### src/rtl/uart_msg_scheduler.sv
// uart_msg_scheduler
//   Shares one uart_tx byte transmitter between four event sources. Each source
//   owns a fixed ASCII message in ROM. A qualified rising edge on ev[i] latches
//   a request. A round-robin scheduler grants one source at a time and streams
//   its message over the uart_tx start/data/busy handshake.
// Ports
//   clk, rst_n : clock, asynchronous active-low reset
//   ev         : event levels, a rising edge on bit i requests message i
//   ev_en      : per-source enable, a masked edge is not latched
//   tx_busy    : uart_tx busy (high while a byte shifts out)
//   tx_start   : one-cycle start pulse to uart_tx
//   tx_data    : byte for uart_tx, valid in the tx_start cycle
//   active     : high from grant until the last byte completes
//   cur_src    : granted source (holds last value when idle)
//   pending    : latched requests not yet granted
//   msg_done   : one-cycle pulse when the last byte of a message completes
module uart_msg_scheduler #(
  parameter int N_SRC = 4,
  parameter int IDX_W = 5
) (
  input  logic             clk,
  input  logic             rst_n,
  input  logic [N_SRC-1:0] ev,
  input  logic [N_SRC-1:0] ev_en,
  input  logic             tx_busy,
  output logic             tx_start,
  output logic [7:0]       tx_data,
  output logic             active,
  output logic [1:0]       cur_src,
  output logic [N_SRC-1:0] pending,
  output logic             msg_done
);

  // Message ROM, first character in the most significant byte.
  localparam logic [22*8-1:0] MSG0 = "No hay mas porciones\r\n";
  localparam logic [17*8-1:0] MSG1 = "Porcion servida\r\n";
  localparam logic [13*8-1:0] MSG2 = "Tanque bajo\r\n";
  localparam logic [16*8-1:0] MSG3 = "Puerta abierta\r\n";

  typedef enum logic [1:0] {IDLE, LOAD, WAIT_HI, WAIT_LO} state_t;

  state_t           state;
  logic [1:0]       rr_last;
  logic [N_SRC-1:0] ev_d;
  logic [IDX_W-1:0] idx;

  logic [N_SRC-1:0] rise;
  logic [N_SRC-1:0] clr;
  logic             gnt_vld;
  logic [1:0]       gnt_src;
  logic [1:0]       cand;

  function automatic logic [IDX_W-1:0] msg_last(input logic [1:0] s);
    logic [IDX_W-1:0] l;
    case (s)
      2'd0:    l = IDX_W'(21);
      2'd1:    l = IDX_W'(16);
      2'd2:    l = IDX_W'(12);
      default: l = IDX_W'(15);
    endcase
    return l;
  endfunction

  // Byte i of message s: shift the i-th character down to the low byte.
  function automatic logic [7:0] rom_byte(input logic [1:0] s, input logic [IDX_W-1:0] i);
    logic [7:0] b;
    case (s)
      2'd0:    b = 8'(MSG0 >> ((21 - int'(i)) * 8));
      2'd1:    b = 8'(MSG1 >> ((16 - int'(i)) * 8));
      2'd2:    b = 8'(MSG2 >> ((12 - int'(i)) * 8));
      default: b = 8'(MSG3 >> ((15 - int'(i)) * 8));
    endcase
    return b;
  endfunction

  assign rise = ev & ~ev_d & ev_en;

  // Round-robin pick: first pending source after the last one served.
  always_comb begin
    gnt_vld = 1'b0;
    gnt_src = rr_last;
    cand    = '0;
    for (int k = 1; k <= 4; k++) begin
      cand = rr_last + 2'(k);
      if (!gnt_vld && pending[cand]) begin
        gnt_vld = 1'b1;
        gnt_src = cand;
      end
    end
  end

  always_comb begin
    clr = '0;
    if (state == IDLE && gnt_vld) clr[gnt_src] = 1'b1;
  end

  always_ff @(posedge clk or negedge rst_n) begin
    if (!rst_n) begin
      state    <= IDLE;
      rr_last  <= 2'd3;
      ev_d     <= '0;
      idx      <= '0;
      pending  <= '0;
      cur_src  <= '0;
      active   <= 1'b0;
      tx_start <= 1'b0;
      tx_data  <= '0;
      msg_done <= 1'b0;
    end else begin
      ev_d     <= ev;
      tx_start <= 1'b0;
      msg_done <= 1'b0;
      // Set after clear so a new edge on the granted source re-arms it.
      pending  <= (pending & ~clr) | rise;
      case (state)
        IDLE: begin
          if (gnt_vld) begin
            cur_src <= gnt_src;
            idx     <= '0;
            active  <= 1'b1;
            state   <= LOAD;
          end
        end
        LOAD: begin
          if (!tx_busy) begin
            tx_start <= 1'b1;
            tx_data  <= rom_byte(cur_src, idx);
            state    <= WAIT_HI;
          end
        end
        WAIT_HI: begin
          if (tx_busy) state <= WAIT_LO;
        end
        WAIT_LO: begin
          if (!tx_busy) begin
            if (idx == msg_last(cur_src)) begin
              msg_done <= 1'b1;
              active   <= 1'b0;
              rr_last  <= cur_src;
              state    <= IDLE;
            end else begin
              idx   <= idx + 1'b1;
              state <= LOAD;
            end
          end
        end
        default: begin
          active <= 1'b0;
          state  <= IDLE;
        end
      endcase
    end
  end

endmodule

### config.mk
export PLATFORM = asap7
export DESIGN_NAME = uart_msg_scheduler
export DESIGN_NICKNAME = d
export VERILOG_FILES = /design/src/rtl/uart_msg_scheduler.sv
export SDC_FILE = /design/constraint.sdc
export NUM_CORES = 1
export LEC_CHECK = 0
export ABC_AREA = 1
export ABC_CLOCK_PERIOD_IN_PS = 620
export BUFFER_PORTS_ARGS = -buffer_cell BUFx2_ASAP7_75t_R
export CAP_MARGIN = 20
export CORE_ASPECT_RATIO = 0.75
export CORE_MARGIN = 1
export CORE_UTILIZATION = 60
export CORNER = TC
export CTS_CLUSTER_DIAMETER = 15
export DETAILED_ROUTE_END_ITERATION = 8
export PLACE_DENSITY = 0.81
export SKIP_LAST_GASP = 1
export SYNTH_ARGS = -nofsm -noshare
export SYNTH_HDL_FRONTEND = slang
export SYNTH_SLANG_ARGS = --single-unit
### constraint.sdc
# times in ps, capacitances in fF
create_clock -name clk -period 620 [get_ports clk]
set_input_delay 62 -clock clk [delete_from_list [all_inputs] [get_ports clk]]
set_output_delay 62 -clock clk [all_outputs]
set_load 3 [all_outputs]
Word-level counts from Yosys, hierarchy flattened
Index checks and enable logic that the tools add are counted.
{"block": "word_totals", "latch_bits": 0, "mem_bits_ro": 0, "ff_bits": 30, "mem_bits_rw": 0, "in_bits": 11, "wordCells": 106, "mem_count": 0}
{"block": "classes", "n_mux": 42, "div_mod_pow": 0, "n_shift": 4, "n_addsub": 8, "n_reduce_logical": 17, "bitwise_logic": 7, "mul": 0, "eq_ne": 12, "magnitude_cmp": 6}
{"cell": "right shift 175 x 32 -> 8 bit (first input constant)", "n": 1}
{"cell": "right shift 135 x 32 -> 8 bit (first input constant)", "n": 1}
{"cell": "right shift 127 x 32 -> 8 bit (first input constant)", "n": 1}
{"cell": "right shift 103 x 32 -> 8 bit (first input constant)", "n": 1}
{"cell": "two-way mux 5 bit", "n": 5}
{"cell": "case mux 8 bit (3 select lines)", "n": 1}
{"cell": "two-way mux 1 bit", "n": 18}
{"cell": "two-way mux 2 bit", "n": 8}
{"cell": "less-than comparator 2 x 3 -> 1 bit (second input constant)", "n": 5}
{"cell": "case mux 5 bit (3 select lines)", "n": 1}
{"cell": "bitwise AND 4 bit", "n": 3}
{"cell": "!= test 2 bit (second input constant)", "n": 6}
{"cell": "AND reduction 4 bit", "n": 3}
{"cell": "subtractor 4 x 5 -> 6 bit (first input constant)", "n": 2}
{"cell": "subtractor 5 x 5 -> 6 bit (first input constant)", "n": 2}
{"cell": "case mux 5 bit (2 select lines)", "n": 1}
{"cell": "binary-select mux 1 bit (select 2 bit)", "n": 4}
{"cell": "inverter 4 bit", "n": 2}
{"cell": "case mux 2 bit (4 select lines)", "n": 1}
{"cell": "== test 2 bit (second input constant)", "n": 3}
{"cell": "adder 5 x 1 -> 5 bit (second input constant)", "n": 1}
{"cell": "== test 5 bit", "n": 1}
{"cell": "logical AND 1 bit", "n": 5}
{"cell": "adder 2 bit (second input constant)", "n": 2}
{"cell": "other kinds (13)", "n": 18}

Logic depth before layout (Yosys ltp)
Gate-level depths: netlist (run 1).
{"block": "depth", "word_depth": 21, "depth_mapped": 11, "ltp_nobuf": 10}

Worst setup path after synthesis (run 1)
No wires, ideal clock.
{"block": "synth_path", "path_type": "flip-flop to flip-flop", "from": "reg rr_last[0]", "to": "reg idx[0]", "required_time_ps": 596.1, "path_stages_with_launch": 11, "arrival_time_ps": 285.6, "path_slack_ps": 310.5, "n_path_buf": 1, "path_cell_list": "DFFASRHQNx1 BUFx12f NOR2x1 NOR2x2 NAND2x2 NOR2x2 NAND2x2 OAI21x1 AOI21x1 NAND2x1 NAND2x1"}
{"block": "synth_via", "elab_chain_cells": 15}
{"item": "from (decl)", "line_no": "43", "text": "logic [1:0] rr_last;"}
{"item": "from (signal assigned)", "line_no": "139", "text": "rr_last <= cur_src;"}
{"item": "adder 2 x 1 -> 2 bit", "line_no": "84", "text": "cand = rr_last + 2'(k);"}
{"item": "binary-select mux 1 bit (select 2 bit)", "line_no": "85", "text": "if (!gnt_vld && pending[cand]) begin"}
{"item": "two-way mux 1 bit (not written as such)", "line_no": "85"}
{"item": "two-way mux 1 bit", "line_no": "85"}
{"item": "logical NOT 1 bit", "line_no": "85"}
{"item": "logical AND 1 bit", "line_no": "85"}
{"item": "two-way mux 1 bit", "line_no": "85"}
{"item": "logical NOT 1 bit", "line_no": "85"}
{"item": "logical AND 1 bit", "line_no": "85"}
{"item": "two-way mux 1 bit", "line_no": "85"}
{"item": "logical NOT 1 bit", "line_no": "85"}
{"item": "logical AND 1 bit", "line_no": "85"}
{"item": "two-way mux 1 bit (*)", "line_no": "85"}
{"item": "!= test 2 bit (no source line) (*)"}
{"item": "AND reduction 4 bit (no source line) (*)"}
{"item": "to (signal assigned)", "line_no": "142", "text": "idx <= idx + 1'b1;"}
{"item": "to (decl)", "line_no": "45", "text": "logic [IDX_W-1:0] idx;"}
Every way passes the cells marked *; elsewhere a longest branch is shown, timed or not. The select of a mux whose other input is x is not followed.
A chain may end at the register's enable or synchronous reset.

Final worst setup path (run 1)
{"block": "layout_path", "from": "reg idx[4]", "to": "reg tx_data[6]"}
{"block": "layout_via", "elab_chain_cells": 3}
{"item": "subtractor 5 x 5 -> 6 bit, or another cell as far along", "line_no": "68", "text": "2'd0: b = 8'(MSG0 >> ((21 - int'(i)) * 8));"}
{"item": "right shift 175 x 32 -> 8 bit, or another cell as far along", "line_no": "68"}
{"item": "case mux 8 bit (3 select lines) (*)", "line_no": "67", "text": "case (s)"}
{"item": "to (signal assigned)", "line_no": "127", "text": "tx_data <= rom_byte(cur_src, idx);"}
{"item": "to (decl)", "line_no": "27", "text": "output logic [7:0] tx_data,"}
Every way passes the cells marked *; elsewhere a longest branch is shown, timed or not.

==> out/metrics.cfg, run 1 <==
[route]
drc_errors=0
vias=3690
avgViaCountPerCell=7.165
drtIter0Drc=51
antenna_left=0
drtPass1Iterations=4
wl_per_cell_um=1.918
routed_wirelength_um=988

[synth]
synth_commonest_cells=NOR2x1 (65), NAND2x1 (56), OAI21x1 (49), INVx1 (45), AOI21x1 (37)
ys.flop_type=DFFASRHQNx1
syn_avg_cell_area_um2=0.1162
synth.top_cell.area_share_pct=22.91
synth_seq_cells=29
yosys_warnings=1
synth_cells=413
synthTopCellsByArea=DFFASRHQNx1 (23%), OAI21x1 (12%), NOR2x1 (12%)
ys_types=32
ys_seq_area_share_pct=22.91
synth_area_um2=47.98
synth_most_common_cell=NOR2x1
yosys.area.top_type=DFFASRHQNx1
async_reset_ff_share_pct=100.0

[power_and_ir_drop]
p_sw_w=0.0002822
swShare_pct=57.38
p_comb_share_pct=72.8
clock_power_share_pct=7.0
leakage_nw=37.21
peakVddDrop_uv=3969
total_power_w=0.0004919
cellPowerDensity_nw_per_um2=9493
seqPwrFrac_pct=20.2
p_int_w=0.0002096

[timing]
slew_headroom_pct=45.00
fin_worst_skew_ps=4.312
setup_viol=0
finalCritPeriodShare_pct=68.90
hold_violations=0
worstMarginPinSlew_ps=176.0
fin_crit_ps=427.2
finalSetupTns_ps=0
clock.fmax_mhz=2341
rsz0062_at_grt=false
slew_violations=0
whs_ps=6.339

[final_layout]
final_util_pct=66.80
antenna_cells=0
num-nets-final=469
area_growth_pct=7.991
fill_cells=444
layout-drive-gt1-share_pct=17.86

[setup_path]
worstPathRequired_ps=654
crit_path_end_kind=flop
critPathKind=flop to flop
arrival_ps=461
worstPathMaxFanout=18
r2r.worst_path.cells=9
start_kind=flop

[clocking]
clk_pin_slew_ps=35
cts_buffer_depth=2
post-cts-setup-buffers=0
insertion_delay_ps=53
clock-sinks=29
cts_root_buf=BUFx2
cts_hold_buf=0
cts_buffers=5
ctsHtreeMaxLevel=2
cts_tree=built
cts_resized=0

[place]
port_buffers=26
gp_congestion=0.6290
dpl.hpwl_um=800.7

[run]
drv_cap=0

[grt]
grt_pass1_wl_um=1578
gr-total-overflow=0
grtUsageTotal_pct=10.24
grt_pass1_vias=3209
grt_max_degree=30

[floorplan]
die-width_um=12.33
dieArea_um2=120.1
core_um2=77.57
pin_count=28
std_cell_rows=28
die_y_um=9.745
start_util_pct=61.86

[worst_hold_path]
hold_path_class=input pin to flop
hold_depth=1

[outcome]
status=complete, no violations

[critical path, cell delays in order, from the launching register on]
cell         delay, ps
DFFASRHQNx1        133
INVx2               73
NAND2x2             49
INVx1               24
NOR2x1              27
INVx2               26
NOR2x1              22
OA21x2              26
OAI21x1             12
AOI21x1             14
[cell type report]
| type | instances | area, um2 | area share, % |
|---|---|---|---|
| tie cells | 30 | 1.312 | 2.532 |
| multi-input cells | 313 | 32.82 | 63.34 |
| clock inverters | 3 | 0.2624 | 0.5065 |
| well taps | 56 | 1.633 | 3.151 |
| inverters | 53 | 2.537 | 4.896 |
| repair buffers | 26 | 1.895 | 3.658 |
| flip-flops and latches | 29 | 10.99 | 21.22 |
| clock buffers | 5 | 0.3645 | 0.7034 |
[path summary, 6_finish.rpt]
path	slack, ps	to	startpoint
min in group asynchronous	26	ev_d[3]	rst_n
min	6	ev_d[0]	ev[0]
max in group asynchronous	528	rr_last[1]	rst_n
max reg2reg	193	tx_data[6]	idx[4]
max	193	tx_data[6]	idx[4]
min reg2reg	55	active	active
[power groups by stage]
stage	clock network, W	logic (W)	registers, W
final	0.0000344	0.000358	0.0000995
after CTS	0.0000346	0.000356	0.0000992
after global placement	0	0.000352	0.000101
after floorplan	0	0.000324	0.0000870
after detailed placement	0	0.000355	0.000101
after global routing	0.0000362	0.000373	0.000101
[sequential cells by signal (all words and copies together), names as in the netlist]
| register | cells |
|---|---|
| active | 1 |
| rr_last | 2 |
| pending | 4 |
| cur_src | 2 |
| msg_done | 1 |
| idx | 5 |
| tx_data | 7 |
| tx_start | 1 |
| ev_d | 4 |
| state | 2 |
[metal layers]
metal,GRT usage [%],vias up,wire length (um)
M1,-,1397,-
M2,27.46,1968,390
M3,17.34,294,431
M4,3.496,29,145
M5,2.150,2,21
M6,0,0,0
M7,0,-,0
[stage by stage]
stage	worst slack, ps	cell area, um2	instances
after floorplan	310.5	49.21	441
after global placement	208.6	51.19	507
after detailed placement	198.3	51.19	507
after CTS	196.5	51.82	515
after global routing	175.4	51.82	515
final	192.8	51.82	515
[layout by cell type, fill, tap and decap left out, types with 4 or more instances in the layout]
cell	instances
AND3x1	11
NOR3x1	7
NOR2x2	8
AO21x1	19
NAND2x1	56
NOR2x1	65
OA21x2	7
OAI21x1	49
TIEHIx1	29
INVx2	6
NAND2x2	4
OR3x1	10
DFFASRHQNx1	29
NAND3x1	10
INVx1	45
AND2x2	15
BUFx2	31
AOI21x1	37
[logic make-up (layout without fill, tap and decap cells)]
family	count (synthesis)	count (layout)	synth area share, %
buffers and inverters	69	87	8.508
AOI/OAI and AO/OA	118	118	27.92
and+or+nand+nor	190	190	38.80
DFF	29	29	22.91
xor gates and xnor gates	5	5	1.671
other	2	30	0.1823
(Power assumes the default switching activity.)
==> run 2: changes to the inputs <==
- ABC_CLOCK_PERIOD_IN_PS: 620 -> 440
- clock period: 620 -> 440 ps (I/O delays scaled with it)
==> out/metrics.cfg, run 2 (synthesis results as in run 1) <==
[outcome]
status=complete, no violations

[final_layout]
layout.cells.most_common=NOR2x1
area_growth_pct=10.03
largest_reg_flops=7  ; unchanged
mostFrequentLayoutCells=NOR2x1 (65), NAND2x1 (56), OAI21x1 (49), INVx1 (45), AOI21x1 (37)
largest_register=tx_data
num-nets-final=481  ; +2.6%
layout-drive-gt1-share_pct=19.96  ; +2.1 points
design_area_um2=52.79  ; +1.9%
antenna_cells=0  ; unchanged
top_regs=tx_data (7), idx (5)

[timing]
clock.fmax_mhz=2627  ; +12%
finalCritPeriodShare_pct=86.51  ; +18 points
slew_violations=0  ; unchanged
rsz0062_at_grt=false
fin_crit_ps=380.6  ; -46.55 ps
worstMarginPinSlew_ps=140.3  ; -35.68 ps
fin_worst_skew_ps=5.312  ; +1.001 ps
setup_viol=0  ; unchanged
hold_violations=0  ; unchanged
finalSetupTns_ps=0  ; unchanged
slew_headroom_pct=56.14  ; +11 points
setup_ws_ps=59.36  ; -133.4 ps

[floorplan]
core_um2=77.57  ; unchanged
die_y_um=9.745  ; unchanged
dieArea_um2=120.1  ; unchanged
pin_count=28  ; unchanged
start_util_pct=61.86  ; unchanged
std_cell_rows=28  ; unchanged
die-width_um=12.33  ; unchanged

[power_and_ir_drop]
swShare_pct=57.06  ; -0.32 points
total_power_w=0.0006974  ; +42%
p_comb_share_pct=73.7  ; +0.9 points
peakVddDrop_uv=4217  ; +6.2%
leakage_nw=38.82  ; +4.3%
p_int_w=0.0002995  ; +43%
seqPwrFrac_pct=19.5  ; -0.7 points
p_sw_w=0.0003979  ; +41%
clock_power_share_pct=6.8  ; -0.2 points
cellPowerDensity_nw_per_um2=13210  ; +39%

[place]
port_buffers=26  ; unchanged
place_area_um2=51.80  ; +1.2%
pre_cts_ws_ps=62.72  ; -135.5 ps
gp_congestion=0.6504  ; +3.4%
dpl.hpwl_um=802  ; +0.16%

[run]
drv_cap=0  ; unchanged

[clocking]
cts_buffers=5  ; unchanged
cts_buffer_depth=2  ; unchanged
cts_resized=0  ; unchanged
cts_tree=built
clk_pin_slew_ps=34  ; about the same
clock-sinks=29  ; unchanged
insertion_delay_ps=54  ; about the same
cts_root_buf=BUFx2
ctsHtreeMaxLevel=2  ; unchanged

[route]
antenna_left=0  ; unchanged
m2_length_um=391  ; +0.26%
dr_wl_m3_um=419  ; -2.8%
highest_layer=M5
m4WireLength_um=142  ; -2.1%
wl_per_cell_um=1.856  ; -3.3%
drtPass1Iterations=4  ; unchanged
routed_wirelength_um=978  ; -1.0%
drc_errors=0  ; unchanged
avgViaCountPerCell=6.964  ; -2.8%
vias=3670  ; -0.54%
drtIter0Drc=91  ; +78%

[setup_path]
worstPathRequired_ps=475  ; -179 ps
setup.worst_path.start=idx[1]
start_kind=flop
crit_path_end_kind=flop
critPathKind=flop to flop
worstPathMaxFanout=12  ; -6
arrival_ps=416  ; -45 ps
worstReg2RegStart=idx[1]

[grt]
gr-total-overflow=0  ; unchanged
grt_pass1_vias=3355  ; +4.5%
grt_max_degree=30  ; unchanged
grtUsageTotal_pct=10.21  ; -0.034 points
grt_pass1_wl_um=1603  ; +1.6%

[worst_hold_path]
hold_path_class=input pin to async pin

[run 2: changes by cell type in the layout (fill, tap and decap cells not counted), sizes merged]
cell / change
BUF: +12
[run 2: repair_timing]
action / 4_1_cts / 5_1_grt
setup buffers: 0 / 0
hold buffers: 4 / 1
hold endpoints to repair: 4 / 1
[run 2: metrics by stage]
stage | hold slack [ps] | std cells | util [%]
final | 3.033 | 527 | 68.06
after global routing | 0.1780 | 527 | 68.06
after CTS | 3.578 | 526 | 67.97
after detailed placement | 52.28 | 514 | 66.79
after global placement | 52.09 | 514 | 66.79
after floorplan | 17.33 | 441 | -
[run 2: worst paths after layout]
path	end	slack, ps	cells past startpoint
hold reg to reg	active	55	1
setup reg to reg	tx_data[0]	59	9
setup / recovery	tx_data[0]	59	9
max in group asynchronous	rr_last[1]	365	1
hold / removal	ev_d[1]	3	1
min in group clk	ev_d[2]	5	2
[run 2: final cells by class]
| class | instances | area, um2 |
|---|---|---|
| clock buffer | 5 | 0.3645 |
| clock inverter | 3 | 0.2624 |
| fill | 421 | 24.77 |
| inverter | 53 | 2.537 |
| multi-input combinational | 313 | 32.82 |
| sequential | 29 | 10.99 |
| tap | 56 | 1.633 |
| tie | 30 | 1.312 |
| timing repair buffer | 38 | 2.872 |
[run 2: layer usage]
layer | vias up | GRT usage (%)
M6 | 0 | 0
M3 | 248 | 17.27
M2 | 1962 | 27.02
M7 | - | 0
M4 | 39 | 3.697
M5 | 0 | 2.355
M1 | 1421 | -
[run 2: worst max-delay path, stage by stage (launching register included)]
cell and delay, ps:
DFFASRHQNx1 113, NAND2x1 65, NOR2x2 35, NOR2x2 33, INVx1 30, NOR3x1 24
NOR2x1 17, OAI21x1 17, NOR2x1 13, AOI21x1 13
[run 2: power groups by stage]
stage | registers [W] | clock network (W) | logic [W]
after floorplan | 0.000123 | 0 | 0.000456
after global placement | 0.000137 | 0 | 0.000505
after global routing | 0.000138 | 0.0000511 | 0.000534
after detailed placement | 0.000138 | 0 | 0.000508
final | 0.000136 | 0.0000474 | 0.000514
after CTS | 0.000135 | 0.0000485 | 0.000510
